## config.mk

```make
export PLATFORM = ihp-sg13g2
export DESIGN_NAME = hazard_ctrl_flat
export DESIGN_NICKNAME = d
export VERILOG_FILES = /design/src/rtl/hazard_pkg.sv /design/src/rtl/hazard_ctrl_if.sv /design/src/rtl/mdu_stall_fsm.sv /design/src/rtl/hazard_ctrl.sv /design/src/flat_wrapper.sv
export SDC_FILE = /design/constraint.sdc
export NUM_CORES = 1
export LEC_CHECK = 0
export ABC_AREA = 1
export BUFFER_PORTS_ARGS = -buffer_cell sg13g2_buf_2
export CORE_AREA = 24 24 87 90
export DETAILED_ROUTE_END_ITERATION = 6
export DIE_AREA = 0 0 111 114
export GPL_TIMING_DRIVEN = 0
export PLACE_DENSITY_LB_ADDON = 0.12
export RECOVER_POWER = 50
export SLEW_MARGIN = 25
export SYNTH_ARGS = -nofsm -noshare
export SYNTH_HDL_FRONTEND = slang
export SYNTH_SLANG_ARGS = --single-unit
```

## constraint.sdc

```tcl
create_clock -name clk -period 1.4 [get_ports clk]
set_input_delay 0.21 -clock clk [delete_from_list [all_inputs] [get_ports clk]]
set_output_delay 0.21 -clock clk [all_outputs]
set_load 0.01 [all_outputs]
```

## src/rtl/hazard_pkg.sv

```systemverilog
// Shared types for the pipeline hazard controller: MDU stall FSM states,
// forwarding-select encodings and the forwarding priority helper.
package hazard_pkg;

   typedef enum logic [1:0] {
      IDLE = 2'b00,
      BUSY = 2'b01,
      DONE = 2'b10
   } mduState_t;

   typedef enum logic [1:0] {
      FWD_RF = 2'b00,
      FWD_W  = 2'b01,
      FWD_M  = 2'b10
   } fwdSel_t;

   // Picks the operand source for one E-stage source register. The M result
   // is younger than the W result, so it wins when both match. Register x0
   // is hardwired to zero and is never forwarded.
   function automatic fwdSel_t fwdSelect(input logic [4:0] rs,
                                         input logic [4:0] rdM,
                                         input logic       regWriteM,
                                         input logic [4:0] rdW,
                                         input logic       regWriteW);
      fwdSel_t sel;
      sel = FWD_RF;
      if (regWriteM && (rdM != 5'd0) && (rdM == rs)) begin
         sel = FWD_M;
      end else if (regWriteW && (rdW != 5'd0) && (rdW == rs)) begin
         sel = FWD_W;
      end
      return sel;
   endfunction

endpackage

```

## src/rtl/hazard_ctrl_if.sv

```systemverilog
// Bundle of pipeline-facing signals seen by the hazard controller. The
// pipeline datapath is the master; the hazard controller is the slave.
interface hazard_ctrl_if;

   logic [4:0] rs1D;
   logic [4:0] rs2D;
   logic [4:0] rs1E;
   logic [4:0] rs2E;
   logic [4:0] rdE;
   logic       memReadE;
   logic       pcSrcE;
   logic       mduStartE;
   logic [4:0] rdM;
   logic [4:0] rdW;
   logic       regWriteM;
   logic       regWriteW;
   logic       dmemReadyM;

   logic       stallF;
   logic       stallD;
   logic       stallE;
   logic       stallM;
   logic       flushD;
   logic       flushE;
   logic       flushM;
   logic       flushW;
   logic [1:0] forwardAE;
   logic [1:0] forwardBE;
   logic       mduBusy;

   modport master (
      output rs1D, rs2D, rs1E, rs2E, rdE, memReadE, pcSrcE, mduStartE,
             rdM, rdW, regWriteM, regWriteW, dmemReadyM,
      input  stallF, stallD, stallE, stallM, flushD, flushE, flushM, flushW,
             forwardAE, forwardBE, mduBusy
   );

   modport slave (
      input  rs1D, rs2D, rs1E, rs2E, rdE, memReadE, pcSrcE, mduStartE,
             rdM, rdW, regWriteM, regWriteW, dmemReadyM,
      output stallF, stallD, stallE, stallM, flushD, flushE, flushM, flushW,
             forwardAE, forwardBE, mduBusy
   );

endinterface

```

## src/rtl/mdu_stall_fsm.sv

```systemverilog
// Multicycle (mul/div) stall sequencer. Stalls the op in E for CYCLES cycles,
// then spends one DONE cycle letting it advance. 'hold' freezes everything
// while an outstanding memory access stalls the whole pipe.
module mdu_stall_fsm
   import hazard_pkg::*;
#(
   parameter int CYCLES = 4
) (
   input  logic clk,
   input  logic reset,
   input  logic start,
   input  logic hold,
   output logic busy,
   output logic done
);

   localparam int CW = $clog2(CYCLES);

   mduState_t     state_q, state_d;
   logic [CW-1:0] count_q, count_d;

   // State and countdown registers, cleared by synchronous reset at any point.
   always_ff @(posedge clk) begin
      if (reset) begin
         state_q <= IDLE;
         count_q <= '0;
      end else begin
         state_q <= state_d;
         count_q <= count_d;
      end
   end

   // Next state and stall outputs; the start cycle itself already stalls, so
   // the counter is loaded with CYCLES-1 remaining BUSY cycles.
   always_comb begin
      state_d = state_q;
      count_d = count_q;
      busy    = 1'b0;
      done    = 1'b0;
      case (state_q)
         IDLE: begin
            if (start) begin
               busy = 1'b1;
               if (!hold) begin
                  state_d = BUSY;
                  count_d = CW'(CYCLES - 1);
               end
            end
         end
         BUSY: begin
            busy = 1'b1;
            if (!hold) begin
               if (count_q == CW'(1)) begin
                  state_d = DONE;
               end else begin
                  count_d = count_q - CW'(1);
               end
            end
         end
         DONE: begin
            done = 1'b1;
            if (!hold) begin
               state_d = IDLE;
            end
         end
         default: begin
            state_d = IDLE;
            count_d = '0;
         end
      endcase
   end

endmodule

```

## src/rtl/hazard_ctrl.sv

```systemverilog
// Pipeline hazard controller: operand forwarding into E plus prioritised
// stall/flush generation for memory waits, multicycle ops, taken branches
// and load-use hazards.
module hazard_ctrl
   import hazard_pkg::*;
#(
   parameter int MDU_CYCLES = 4
) (
   input  logic             clk,
   input  logic             reset,
   hazard_ctrl_if.slave     bus
);

   logic fsmBusy;
   logic fsmDone;
   logic mduStall;
   logic memStall;
   logic loadUse;

   mdu_stall_fsm #(.CYCLES(MDU_CYCLES)) u_fsm (
      .clk   (clk),
      .reset (reset),
      .start (bus.mduStartE),
      .hold  (memStall),
      .busy  (fsmBusy),
      .done  (fsmDone)
   );

   // Hazard detection terms; DONE is the release cycle and never stalls.
   always_comb begin
      memStall = !bus.dmemReadyM;
      mduStall = fsmBusy && !fsmDone;
      loadUse  = bus.memReadE && (bus.rdE != 5'd0) &&
                 ((bus.rdE == bus.rs1D) || (bus.rdE == bus.rs2D));
   end

   // Stall/flush resolution in priority order, all zero while in reset.
   always_comb begin
      bus.stallF  = 1'b0;
      bus.stallD  = 1'b0;
      bus.stallE  = 1'b0;
      bus.stallM  = 1'b0;
      bus.flushD  = 1'b0;
      bus.flushE  = 1'b0;
      bus.flushM  = 1'b0;
      bus.flushW  = 1'b0;
      bus.mduBusy = 1'b0;
      if (!reset) begin
         bus.mduBusy = mduStall;
         if (memStall) begin
            bus.stallF = 1'b1;
            bus.stallD = 1'b1;
            bus.stallE = 1'b1;
            bus.stallM = 1'b1;
            bus.flushW = 1'b1;
         end else if (mduStall) begin
            bus.stallF = 1'b1;
            bus.stallD = 1'b1;
            bus.stallE = 1'b1;
            bus.flushM = 1'b1;
         end else if (bus.pcSrcE) begin
            bus.flushD = 1'b1;
            bus.flushE = 1'b1;
         end else if (loadUse) begin
            bus.stallF = 1'b1;
            bus.stallD = 1'b1;
            bus.flushE = 1'b1;
         end
      end
   end

   // Operand forwarding for both E-stage sources, forced to regfile in reset.
   always_comb begin
      bus.forwardAE = FWD_RF;
      bus.forwardBE = FWD_RF;
      if (!reset) begin
         bus.forwardAE = fwdSelect(bus.rs1E, bus.rdM, bus.regWriteM,
                                   bus.rdW, bus.regWriteW);
         bus.forwardBE = fwdSelect(bus.rs2E, bus.rdM, bus.regWriteM,
                                   bus.rdW, bus.regWriteW);
      end
   end

endmodule

```

## src/flat_wrapper.sv

```systemverilog
// flat-port wrapper written by rule: the top's interface ports become plain ports
module hazard_ctrl_flat import hazard_pkg::*;
#(
   parameter int MDU_CYCLES = 4
)
  (clk, reset, bus_rs1D, bus_rs2D, bus_rs1E, bus_rs2E, bus_rdE, bus_memReadE, bus_pcSrcE, bus_mduStartE, bus_rdM, bus_rdW, bus_regWriteM, bus_regWriteW, bus_dmemReadyM, bus_stallF, bus_stallD, bus_stallE, bus_stallM, bus_flushD, bus_flushE, bus_flushM, bus_flushW, bus_forwardAE, bus_forwardBE, bus_mduBusy);
  hazard_ctrl_if bus_i ();
  input  logic clk;
  input  logic reset;
  input wire logic [$bits(bus_i.rs1D)-1:0] bus_rs1D;
  input wire logic [$bits(bus_i.rs2D)-1:0] bus_rs2D;
  input wire logic [$bits(bus_i.rs1E)-1:0] bus_rs1E;
  input wire logic [$bits(bus_i.rs2E)-1:0] bus_rs2E;
  input wire logic [$bits(bus_i.rdE)-1:0] bus_rdE;
  input wire logic [$bits(bus_i.memReadE)-1:0] bus_memReadE;
  input wire logic [$bits(bus_i.pcSrcE)-1:0] bus_pcSrcE;
  input wire logic [$bits(bus_i.mduStartE)-1:0] bus_mduStartE;
  input wire logic [$bits(bus_i.rdM)-1:0] bus_rdM;
  input wire logic [$bits(bus_i.rdW)-1:0] bus_rdW;
  input wire logic [$bits(bus_i.regWriteM)-1:0] bus_regWriteM;
  input wire logic [$bits(bus_i.regWriteW)-1:0] bus_regWriteW;
  input wire logic [$bits(bus_i.dmemReadyM)-1:0] bus_dmemReadyM;
  output wire logic [$bits(bus_i.stallF)-1:0] bus_stallF;
  output wire logic [$bits(bus_i.stallD)-1:0] bus_stallD;
  output wire logic [$bits(bus_i.stallE)-1:0] bus_stallE;
  output wire logic [$bits(bus_i.stallM)-1:0] bus_stallM;
  output wire logic [$bits(bus_i.flushD)-1:0] bus_flushD;
  output wire logic [$bits(bus_i.flushE)-1:0] bus_flushE;
  output wire logic [$bits(bus_i.flushM)-1:0] bus_flushM;
  output wire logic [$bits(bus_i.flushW)-1:0] bus_flushW;
  output wire logic [$bits(bus_i.forwardAE)-1:0] bus_forwardAE;
  output wire logic [$bits(bus_i.forwardBE)-1:0] bus_forwardBE;
  output wire logic [$bits(bus_i.mduBusy)-1:0] bus_mduBusy;
  assign bus_i.rs1D = bus_rs1D;
  assign bus_i.rs2D = bus_rs2D;
  assign bus_i.rs1E = bus_rs1E;
  assign bus_i.rs2E = bus_rs2E;
  assign bus_i.rdE = bus_rdE;
  assign bus_i.memReadE = bus_memReadE;
  assign bus_i.pcSrcE = bus_pcSrcE;
  assign bus_i.mduStartE = bus_mduStartE;
  assign bus_i.rdM = bus_rdM;
  assign bus_i.rdW = bus_rdW;
  assign bus_i.regWriteM = bus_regWriteM;
  assign bus_i.regWriteW = bus_regWriteW;
  assign bus_i.dmemReadyM = bus_dmemReadyM;
  assign bus_stallF = bus_i.stallF;
  assign bus_stallD = bus_i.stallD;
  assign bus_stallE = bus_i.stallE;
  assign bus_stallM = bus_i.stallM;
  assign bus_flushD = bus_i.flushD;
  assign bus_flushE = bus_i.flushE;
  assign bus_flushM = bus_i.flushM;
  assign bus_flushW = bus_i.flushW;
  assign bus_forwardAE = bus_i.forwardAE;
  assign bus_forwardBE = bus_i.forwardBE;
  assign bus_mduBusy = bus_i.mduBusy;
  hazard_ctrl #(.MDU_CYCLES(MDU_CYCLES)) u_core (.clk(clk), .reset(reset), .bus(bus_i));
endmodule
```

* After elaboration in Yosys (flattened, before gate mapping)
Index checks and enable logic that the tools add are counted.
Operators by class: reductions and logical operators 17, multiplexer cells 41, $add $sub $neg 1, bitwise operators 1, equality and inequality tests 15
Operators with widths (number):
- $eq 5x5->1 | 6
- $mux 2 | 13
- $mux 1 | 25
- $reduce_bool 5->1 | 3
- $ne 2x2->1 const B | 6
- $pmux 2 s3 | 2
- $reduce_and 5->1 | 2
- $logic_and 1x1->1 | 9
- $eq 2x1->1 const B | 2
- $eq 2x2->1 const B | 1
- $logic_not 2->1 | 1
- $pmux 1 s2 | 1
- $sub 2x1->2 const B | 1
- $logic_not 1->1 | 1
- $logic_or 1x1->1 | 1
- $not 1->1 | 1
Storage, ports and cells: input port bits 43, logic and storage cells 77, flip-flop bits (word level) 4, output and inout bits 13

* Longest topological paths before layout
Gate-level depths: netlist of run 1.
word-level depth 8, depth in mapped cells 10

* Modules after synthesis
Synthesis of run 1 repeated with hierarchy kept, for this count alone.
Second synthesis, totals: cell total of the unflattened synthesis 130, area total of the unflattened synthesis 1408.0 µm²
By module, submodules not included:
- hazard_ctrl | area an instance 901.8 µm², times used 1, cells each 89
- mdu_stall_fsm | area an instance 506.2 µm², times used 1, cells each 41

* Worst setup path before layout of run 1
Ideal clock, no wire load.
path type register to output, start point register u_core.u_fsm.state_q[0], end point output port bus_stallF, required time 1190 ps, arrival time 735 ps, buffers on the path 1, path slack 455 ps, cell stages (with the launch flop) 8, cells stage by stage dfrbpq_1 -> nor2_1 -> nor2_1 -> nor2_1 -> nor2_1 -> inv_1 -> nand2_1 -> buf_1
On the way: cells in the longest elaborated chain, start to end 7, elaborated cells between the ends (all ways) 10
RTL lines:
- from (decl) | line mdu_stall_fsm.sv:19 | mduState_t state_q, state_d;
- from (signal assigned) | line mdu_stall_fsm.sv:28 | state_q <= state_d;
- $eq 2x2->1 | line mdu_stall_fsm.sv:40 | case (state_q)
- $mux 1 | line mdu_stall_fsm.sv:40
- $logic_not 1->1 | line hazard_ctrl.sv:32 | mduStall = fsmBusy && !fsmDone;
- $logic_and 1x1->1 * | line hazard_ctrl.sv:32
- $mux 1 * (3 in series)
- to (decl) | line flat_wrapper.sv:23 | output wire logic [$bits(bus_i.stallF)-1:0] bus_stallF;
Mark *: on every way between the ends. The rest lies on a longest branch, timed or not.

* Worst setup path after layout of run 1
start point register u_core.u_fsm.state_q[0], end point output port bus_flushE
On the way: cells in the longest elaborated chain, start to end 7, elaborated cells between the ends (all ways) 10
RTL lines:
- $eq 2x2->1 | line mdu_stall_fsm.sv:40
- $mux 1 | line mdu_stall_fsm.sv:40
- $logic_not 1->1 | line hazard_ctrl.sv:32
- $logic_and 1x1->1 * | line hazard_ctrl.sv:32
- $mux 1 * | line hazard_ctrl.sv:56 | end else if (mduStall) begin
- $mux 1 * | line hazard_ctrl.sv:50 | if (memStall) begin
- $mux 1 * | line hazard_ctrl.sv:48 | if (!reset) begin
- to (decl) | line flat_wrapper.sv:28 | output wire logic [$bits(bus_i.flushE)-1:0] bus_flushE;
Marked as above.

==> results.ini, run 1 <==
[critical_path]
reg2reg_from = u_core.u_fsm.state_q[1]
path_class = flip-flop to output pin
crit_chain = nor2_1 > nor2_1 > nor2_1 > nand2_1 > inv_1 > nand3_1 > nand2_1 > buf_2
reg2reg_to = u_core.u_fsm.count_q[0]
crit_start = u_core.u_fsm.state_q[0]
worstRegToRegCells = 8
worstPathArrival_ns = 0.93
start_kind = flip-flop
required_ns = 1.19
reg2reg_setup_slack_ns = 0.41
cp_top_family = simple AND/OR/NAND/NOR gates
cpPeakStageDelay_ns = 0.23
path_max_fanout = 7
cp_common_cell = nor2_1
cp-end-kind = output pin
crit_slowest_cell = dfrbpq_1
cp.buffers_inverters = 2

[global_routing]
grt_pass1_wl_um = 6210
grt_overflow = 0
antenna_found_initial = 0
grt_pass1_vias = 960
grt_max_degree = 9
grt.total_usage = 0.0455

[cells_and_area]
num_antenna_cells = 0
fin_cells = 187
drive_gt1_frac = 0.316
final_cell_mix = 55 x buf_2, 21 x nand2_1, 20 x nor2_1, 17 x xnor2_1
nets = 232
syn_to_final_growth_pct = 39.0
layout_commonest_cell = buf_2

[hold_path]
whs_endpoint = u_core.u_fsm.state_q[1]
holdPathStages = 3
hp-class = input port to flip-flop
hold_path_startpoint = reset

[detailed_routing]
wl_per_cell_um = 22.1
wirelength_um = 4140
vias_per_cell = 4.79
drt_iter0_drc = 49
vias = 896
drcViolationCount = 0
ant_nets = 0
first_pass_iters = 4

[clock_network]
clk_latency_ns = 0.13
cts.clk_slew.worst_paths_ns = 0.03
cts_tree = built
cts_resized = 0
cts_root_buffer = buf_2
htreeDepth = 1
clock-sinks = 4
postCtsHoldBufs = 0
cts_buffers = 3
cts_setup_buffers = 0
cts.path.max_buffers = 2

[floorplanning]
die_h_um = 114
taps = 0
die_w_um = 111
coreArea_um2 = 3800
dieArea_um2 = 12700
rows = 16
ios = 56
initial_core_util = 0.359

[logic_synthesis]
syn_area_per_cell_um2 = 10.9
yosysUniqueCellTypes = 25
synth-seq-area-share = 0.143
synth_seq_cells = 4
synth_flop_cell = dfrbpq_1
synth_area_um2 = 1370
syn_inst = 125
yosys_warnings = 1

[timing]
fanout_violations = 0
report.final.slew_viol_count = 0
tightestPinTransition_ns = 0.181
fin_crit_ns = 1.14
fin_crit_sh = 0.817
finalHoldViolations = 0
maxSlewHeadroom = 0.928
fin_tns_setup_ns = 0
rsz0062_at_grt = no
skew_ns = 0.00190
setup_viol = 0
max_freq_ghz = 0.874

[outcome]
status = complete, no violations

[place]
routabilityCongestion = 0.570
portBuffers = 55
dp_cells = 184
dpl.hpwl_um = 3760

[pwr]
max-vdd-ir-drop_uv = 1430
pwr-share-comb = 0.417
sequentialPowerShare = 0.414
p_per_area_nw_per_um2 = 215
switching_share = 0.283
power.share.clock = 0.168
power.total_uw = 408
internal_power_uw = 293
p_switching_uw = 116
p_leak_nw = 122

[job]
cap_violations = 0

[worst min-delay path: cells and delay by family]
| family | cells | cell delay [ns] |
|---|---|---|
| AO/OA/AOI/OAI | 1 | 0.03 |
| buffers and inverters | 2 | 0.14 |
[cell usage after synthesis, types with 2 or more instances]
cell      instances  area, um^2
nor2_1           20         145
nor3_1            6        54.4
dfrbpq_1          4         196
nand2_2           3        32.7
inv_2             2        14.5
a21oi_1           6        54.4
o21ai_1           2        18.1
nand2_1          19         138
xor2_1           13         189
buf_1             2        14.5
inv_1            11        59.9
nand3_1           7        63.5
xnor2_1          17         247
nor2b_1           2        18.1
[layer usage]
layer | share of wire | routed length, um | GRT usage | up-vias
Metal5 | 0 | 0 | 0 | -
Metal2 | 0.52 | 2150 | 0.112 | 381
Metal1 | - | - | - | 511
Metal3 | 0.48 | 1980 | 0.0750 | 4
Metal4 | 0.0024 | 10 | 0 | 0
[final cells by class]
cell class                      instances  area, um^2
Timing Repair Buffer                   56         499
Fill cell                             272        1900
Inverter                               14        78.0
Clock buffer                            3        27.2
Sequential cell                         4         196
Tie cell                                4        29.0
Multi-Input combinational cell        103        1050
Buffer                                  3        23.6
[metrics by stage]
stage                     instance area [um^2]  utilization  hold slack (ns)  setup slack (ns)
final                                     1900        0.500            0.275             0.256
after global routing                      1900        0.500            0.272             0.139
after CTS                                 1920        0.505            0.270             0.240
after detailed placement                  1890        0.498            0.338             0.273
after global placement                    1890        0.496            0.328             0.317
after floorplan                           1390            -            0.300             0.455
[cells by family (layout without fill, tap and decap cells)]
logic type | count (synthesis) | count (layout) | share of synthesized area
AND/OR/NAND/NOR | 63 | 63 | 0.381
XOR/XNOR | 30 | 30 | 0.319
buffers and inverters | 17 | 76 | 0.0797
AO/OA/AOI/OAI | 10 | 10 | 0.0717
flip-flops | 4 | 4 | 0.143
other | 1 | 4 | 0.00531
[worst max path at each step]
stage | to | cells past startpoint
2_1_floorplan | bus_stallF | 7
3_3_place_gp | bus_stallF | 10
3_5_place_dp | bus_forwardBE[0] | 7
4_1_cts | bus_flushE | 8
5_1_grt | bus_forwardBE[0] | 7
6_report | bus_flushE | 8
[state kept, by name, summed over array words and instances (netlist names)]
signal / flops
u_core.u_fsm.count_q: 2
u_core.u_fsm.state_q: 2
[power by group through the flow]
stage	Sequential (mW)	Combinational (mW)	Clock (mW)
global placement	0.171	0.167	0
CTS	0.169	0.173	0.0707
global route	0.170	0.189	0.0758
finish	0.169	0.171	0.0687
floorplan	0.169	0.0912	0
detailed placement	0.171	0.172	0
No activity file was read; power rests on OpenSTA's default activity.
==> run 2: changes to the inputs <==
--- a/config.mk
+++ b/config.mk
@@ -5,7 +5,7 @@
 export SDC_FILE = /design/constraint.sdc
 export NUM_CORES = 1
 export LEC_CHECK = 0
-export ABC_AREA = 1
+export ABC_AREA = 0
 export BUFFER_PORTS_ARGS = -buffer_cell sg13g2_buf_2
 export CORE_AREA = 24 24 87 90
 export DETAILED_ROUTE_END_ITERATION = 6
==> constraint.sdc (replaced) <==
create_clock -name clk -period 1.2 [get_ports clk]
set_input_delay 0.18 -clock clk [delete_from_list [all_inputs] [get_ports clk]]
set_output_delay 0.18 -clock clk [all_outputs]
set_load 0.01 [all_outputs]
==> run 2 against run 1 <==
Effect of this change: combinational power increased by 16%; first-iteration DRC count increased by 65%; core utilization decreased by 0.33 points; count of clock-buffer cells in the layout unchanged; largest cell class unchanged; sequential power increased by 15%; power increased by 17%.
==> results.ini, run 2 <==
[timing]
fin_tns_setup_ns = 0  ; unchanged
report.final.slew_viol_count = 0  ; unchanged
setup_viol = 0  ; unchanged
tightestPinTransition_ns = 0.196  ; +0.0153 ns
fanout_violations = 0  ; unchanged
fin_crit_ns = 1.15
maxSlewHeadroom = 0.922  ; -0.00612
finalHoldViolations = 0  ; unchanged
fin_crit_sh = 0.962
worst_slack_ns = 0.0451  ; -0.211 ns
max_freq_ghz = 0.866
skew_ns = 0.00328  ; +0.00137 ns

[detailed_routing]
ant_nets = 0  ; unchanged
drcViolationCount = 0  ; unchanged
metal2_length_um = 2410  ; +12%
wl_metal3_um = 1610  ; -19%
wl_per_cell_um = 24.9  ; +12%
wirelength_um = 4050  ; -2.1%
drt_iter0_drc = 81  ; +65%
wl_metal4_um = 31  ; +210%
first_pass_iters = 4  ; unchanged
highest_layer = Metal4
vias_per_cell = 5.04  ; +5.2%
vias = 822  ; -8.3%

[place]
routabilityCongestion = 0.527  ; -7.5%
dpl.hpwl_um = 3410  ; -9.3%
portBuffers = 54  ; -1.8%
dp_cells = 153  ; -17%
placed_cell_area_um2 = 1750  ; -7.7%
dp_slack_ns = 0.0343  ; -0.239 ns

[clock_network]
htreeDepth = 1  ; unchanged
cts.clk_slew.worst_paths_ns = 0.03  ; about the same
cts_root_buffer = buf_2
cts.path.max_buffers = 2  ; unchanged
cts_tree = built
cts_buffers = 3  ; unchanged
clk_latency_ns = 0.14  ; about the same
clock-sinks = 4  ; unchanged

[critical_path]
worstRegToRegCells = 5  ; -3
crit_slowest_cell = or4_1
cp_top_family = simple AND/OR/NAND/NOR gates
worstPathArrival_ns = 0.97  ; +0.04 ns
crit_chain = buf_2 > or4_1 > o21ai_1 > nor4_2 > buf_1 > and2_1 > buf_2
reg2reg_setup_slack_ns = 0.37  ; -0.04 ns
cp_common_cell = buf_2
cp.buffers_inverters = 3  ; +1
required_ns = 1.02  ; -0.17 ns
path_class = input port to output pin
reg2reg_from = u_core.u_fsm.state_q[1]
cpPeakStageDelay_ns = 0.19  ; -0.04 ns
cp-end-kind = output pin
reg2reg_to = u_core.u_fsm.count_q[0]
start_kind = input port
path_max_fanout = 3  ; -4

[job]
cap_violations = 0  ; unchanged

[outcome]
status = complete, no violations

[logic_synthesis]
yosysTopAreaCellShare = 0.283  ; +0.103
synth_seq_cells = 4  ; unchanged
synth-seq-area-share = 0.159  ; +0.0159
netlist_top_cells_count = 24 x xor2_1, 10 x o21ai_1, 8 x nor2_1
yosys_warnings = 1  ; unchanged
syn_inst = 95  ; -24%
synth_area_um2 = 1230  ; -10%
yosysMostFrequentCell = xor2_1
synthTopCellsByArea = xor2_1 28%, dfrbpq_1 16%, o21ai_1 7.4%
yosys.area.top_type = xor2_1
yosysUniqueCellTypes = 24  ; -4.0%
synth_flop_cell = dfrbpq_1
syn_area_per_cell_um2 = 12.9  ; +18%

[floorplanning]
dieArea_um2 = 12700  ; unchanged
die_h_um = 114  ; unchanged
coreArea_um2 = 3800  ; unchanged
die_w_um = 111  ; unchanged
ios = 56  ; unchanged
initial_core_util = 0.323  ; -0.0358
taps = 0  ; unchanged
rows = 16  ; unchanged

[hold_path]
whs_endpoint = u_core.u_fsm.count_q[1]
holdPathStages = 2  ; -1
hp-class = input port to flip-flop
hold_path_startpoint = reset

[global_routing]
grt_overflow = 0  ; unchanged
grt_pass1_wl_um = 5810  ; -6.5%
grt_max_degree = 9  ; unchanged
grt.total_usage = 0.0429  ; -0.00263
grt_pass1_vias = 905  ; -5.7%
antenna_found_initial = 0  ; unchanged

[cells_and_area]
layout_commonest_cell = buf_2
final_area_um2 = 1890  ; -0.67%
num_antenna_cells = 0  ; unchanged
drive_gt1_frac = 0.387  ; +0.0710
nFillCells = 243  ; -11%
final_cell_mix = 52 x buf_2, 24 x xor2_1, 12 x buf_1, 10 x o21ai_1, 8 x nor2_1
syn_to_final_growth_pct = 53.4
reg.largest.list = u_core.u_fsm.count_q x2, u_core.u_fsm.state_q x2
fin_cells = 163  ; -13%
nets = 208  ; -10%

[pwr]
p_per_area_nw_per_um2 = 254  ; +18%
p_leak_nw = 129  ; +5.7%
max-vdd-ir-drop_uv = 701  ; -51%

## run 2: cell types whose count changed after synthesis, sizes merged, moves of 7 or more
cell and delta:
xnor2 -11, nor2 -12, xor2 +11, o21ai +8
inv -7, nand2 -21
## run 2: logic make-up after synthesis
| group | Yosys count | share of synthesized area |
|---|---|---|
| buffers and inverters | 10 | 0.0546 |
| DFF | 4 | 0.159 |
| xor gates and xnor gates | 30 | 0.354 |
| and+or+nand+nor | 34 | 0.296 |
| other | 1 | 0.00590 |
| AOI/OAI and AO/OA | 16 | 0.130 |
## run 2: area by class of cell
type	instances	area, um^2	share of cell area
sequential	4	200	0.106
timing repair buffer	62	579	0.307
inverter	7	38.1	0.0202
tie	4	29.0	0.0154
multi-input combinational	80	985	0.522
buffer	3	29.0	0.0154
clock buffer	3	27.2	0.0144
## run 2: power breakdown
group / internal [mW] / switching, mW / total (mW)
sequential: 0.191 / 0.00360 / 0.195
combinational: 0.107 / 0.0915 / 0.198
clock: 0.0488 / 0.0374 / 0.0863
total: 0.347 / 0.132 / 0.479
## run 2: timing repair
item,in CTS,in global routing
endpoints found under the setup margin,1,6
setup buffers,1,6
gates resized for setup,0,9
pin swaps,1,7
gates cloned,0,0
hold buffers,0,0
## run 2: worst max path at each step
stage,startpoint,to,slack (ns),cells after the start
6_report,bus_rdM[1],bus_forwardBE[1],0.05,7
5_1_grt,bus_rdM[4],bus_forwardBE[1],-0.006,7
3_5_place_dp,bus_rdM[2],bus_forwardAE[0],0.03,6
3_3_place_gp,bus_rdM[2],bus_forwardAE[0],0.05,6
4_1_cts,u_core.u_fsm.state_q[0],bus_stallF,0.01,5
2_1_floorplan,u_core.u_fsm.state_q[0],bus_stallF,0.25,4
## run 2: per-stage QoR
stage               power [mW]  hold WS, ns  utilization
global route             0.511        0.175        0.496
CTS                      0.464        0.175        0.469
floorplan                0.286        0.284            -
finish                   0.479        0.180        0.496
detailed placement       0.378        0.306        0.460
global placement         0.375        0.306        0.458
## run 2: layer usage
| metal | global-route usage | vias to the layer above |
|---|---|---|
| Metal5 | 0 | - |
| Metal4 | 0.000771 | 0 |
| Metal3 | 0.0645 | 6 |
| Metal2 | 0.113 | 354 |
| Metal1 | - | 462 |
==> run 3: changes to the inputs <==
--- a/config.mk
+++ b/config.mk
@@ -11,6 +11,7 @@
 export DETAILED_ROUTE_END_ITERATION = 6
 export DIE_AREA = 0 0 111 114
 export GPL_TIMING_DRIVEN = 0
+export MAX_ROUTING_LAYER = Metal4
 export PLACE_DENSITY_LB_ADDON = 0.12
 export RECOVER_POWER = 50
 export SLEW_MARGIN = 25
==> run 3 against run 2 <==
Effect of this change: power is 2.5% lower; non-clock buffer count is 4 lower; register-to-register slack worse by 0.12 ns; core utilization is 2.3 points lower.
==> results.ini, run 3 (synthesized netlist as in run 2, its figures left out) <==
[global_routing]
grt_overflow = 0  ; unchanged
antenna_found_initial = 0  ; unchanged
grt_pass1_wl_um = 5830  ; +0.38%
metal2_usage = 0.114  ; +0.00116
grt_max_degree = 9  ; unchanged
gr-usage-metal3 = 0.0639  ; -0.000568
use_metal4 = 0.00116  ; +0.000386
grt_pass1_vias = 906  ; +0.11%
grt_busiest_layer = Metal2
grt.total_usage = 0.0602  ; +0.0173

[pwr]
power.share.clock = 0.185  ; +0.005
pwr-share-comb = 0.395  ; -0.019
switching_share = 0.273  ; -0.00320
p_switching_uw = 128  ; -3.6%
p_per_area_nw_per_um2 = 260  ; +2.2%
power.total_uw = 467  ; -2.5%
sequentialPowerShare = 0.419  ; +0.013
max-vdd-ir-drop_uv = 722  ; +2.9%
internal_power_uw = 339  ; -2.1%
p_leak_nw = 132  ; +2.7%

[floorplanning]
dieArea_um2 = 12700  ; unchanged
rows = 16  ; unchanged
ios = 56  ; unchanged
coreArea_um2 = 3800  ; unchanged
die_w_um = 111  ; unchanged
die_h_um = 114  ; unchanged
initial_core_util = 0.323  ; unchanged
taps = 0  ; unchanged

[place]
dpl.hpwl_um = 3410  ; unchanged
routabilityCongestion = 0.653  ; +24%
placed_cell_area_um2 = 1750  ; unchanged
portBuffers = 54  ; unchanged
dp_slack_ns = 0.0343  ; unchanged
dp_cells = 153  ; unchanged

[timing]
rsz0062_at_grt = yes
worst_slack_ns = 0.0410  ; -0.00413 ns
fin_crit_ns = 1.16  ; +0.00413 ns
max_freq_ghz = 0.863  ; -0.36%
maxSlewHeadroom = 0.898  ; -0.0236
fanout_violations = 0  ; unchanged
skew_ns = 0.00134  ; -0.00193 ns
report.final.slew_viol_count = 0  ; unchanged
setup_viol = 0  ; unchanged
finalHoldViolations = 0  ; unchanged
tightestPinTransition_ns = 0.255  ; +0.0592 ns
fin_crit_sh = 0.966  ; +0.00344

[critical_path]
start_kind = input port
required_ns = 1.02  ; about the same
crit_chain = buf_2 > or4_1 > o21ai_1 > nor4_1 > nor4_2 > buf_2
path_class = input port to output pin
crit_start = bus_rdM[2]
reg2reg_to = u_core.u_fsm.count_q[0]
crit_slowest_cell = or4_1
worstRegToRegCells = 7  ; +2
cpPeakStageDelay_ns = 0.21  ; +0.02 ns
worstSetupEndpoint = bus_forwardAE[0]
worstPathArrival_ns = 0.98  ; about the same
reg2reg_from = u_core.u_fsm.state_q[1]
reg2reg_setup_slack_ns = 0.25  ; -0.12 ns
path_max_fanout = 3  ; unchanged
cp-end-kind = output pin
cp_common_cell = buf_2

[detailed_routing]
drt_iter0_drc = 72  ; -11%
wirelength_um = 3860  ; -4.7%
drcViolationCount = 0  ; unchanged
vias_per_cell = 5.08  ; +0.64%
ant_nets = 0  ; unchanged
vias = 807  ; -1.8%
wl_per_cell_um = 24.3  ; -2.3%
first_pass_iters = 4  ; unchanged

[clock_network]
cts_buffers = 3  ; unchanged
cts.clk_slew.worst_paths_ns = 0.03  ; about the same
htreeDepth = 1  ; unchanged
clock-sinks = 4  ; unchanged
cts.path.max_buffers = 2  ; unchanged
cts_tree = built
cts_root_buffer = buf_2
clk_latency_ns = 0.14  ; about the same
postCtsHoldBufs = 0  ; unchanged

[cells_and_area]
fin_cells = 159  ; -2.5%
num_antenna_cells = 0  ; unchanged
reg.largest.list = u_core.u_fsm.count_q x2, u_core.u_fsm.state_q x2
final_area_um2 = 1800  ; -4.6%
layout_commonest_cell = buf_2
syn_to_final_growth_pct = 46.3
nets = 204  ; -1.9%
drive_gt1_frac = 0.384  ; -0.00286
final_cell_mix = 57 x buf_2, 24 x xor2_1, 10 x o21ai_1, 8 x nor2_1, 7 x inv_1

[job]
cap_violations = 0  ; unchanged

[hold_path]
hp-class = input port to flip-flop

[outcome]
status = complete, no violations

run 3: final cells by class:
| cell class | instances | area, um^2 |
|---|---|---|
| buffer | 3 | 29.0 |
| clock buffer | 3 | 27.2 |
| fill | 248 | 2000 |
| inverter | 7 | 38.1 |
| multi-input combinational | 80 | 960 |
| sequential | 4 | 198 |
| tie | 4 | 29.0 |
| timing repair buffer | 58 | 519 |
run 3: per-stage QoR:
step	util	TNS, ns	hold slack (ns)
CTS	0.469	0	0.175
global placement	0.458	0	0.306
global route	0.473	-0.0712	0.172
detailed placement	0.460	0	0.306
finish	0.473	0	0.175
floorplan	-	0	0.284
run 3: worst min-delay path by stage:
stage / startpoint / end / slack (ns) / depth (start not counted)
after floorplan: u_core.u_fsm.state_q[1] / u_core.u_fsm.state_q[0] / 0.28 / 1
after CTS: reset / u_core.u_fsm.count_q[1] / 0.17 / 2
after global routing: reset / u_core.u_fsm.count_q[1] / 0.17 / 2
after global placement: u_core.u_fsm.count_q[1] / u_core.u_fsm.count_q[1] / 0.31 / 2
after detailed placement: u_core.u_fsm.count_q[1] / u_core.u_fsm.count_q[1] / 0.31 / 2
final: reset / u_core.u_fsm.count_q[1] / 0.17 / 2
run 3: repair_timing:
item,4_1_cts,5_1_grt
setup endpoints to repair,1,6
setup buffers,1,2
pin swaps,1,1
resized for setup,0,3
run 3: power by group through the flow:
| stage | Sequential, mW | Combinational [mW] | Clock (mW) |
|---|---|---|---|
| 2_1_floorplan | 0.195 | 0.0902 | 0 |
| 3_3_place_gp | 0.197 | 0.178 | 0 |
| 3_5_place_dp | 0.197 | 0.181 | 0 |
| 4_1_cts | 0.195 | 0.183 | 0.0856 |
| 5_1_grt | 0.197 | 0.205 | 0.0975 |
| 6_report | 0.196 | 0.185 | 0.0865 |
run 3: worst max-delay path, delay by kind of cell:
kind / cells / cell delay, ns
buffers and inverters: 2 / 0.20
AO/OA/AOI/OAI: 1 / 0.14
AND/OR/NAND/NOR: 3 / 0.47
run 3: per-layer routing:
layer | part of all wire | routed length [um]
Metal2 | 0.57 | 2210
Metal3 | 0.41 | 1600
Metal4 | 0.014 | 54
Metal5 | 0 | 0
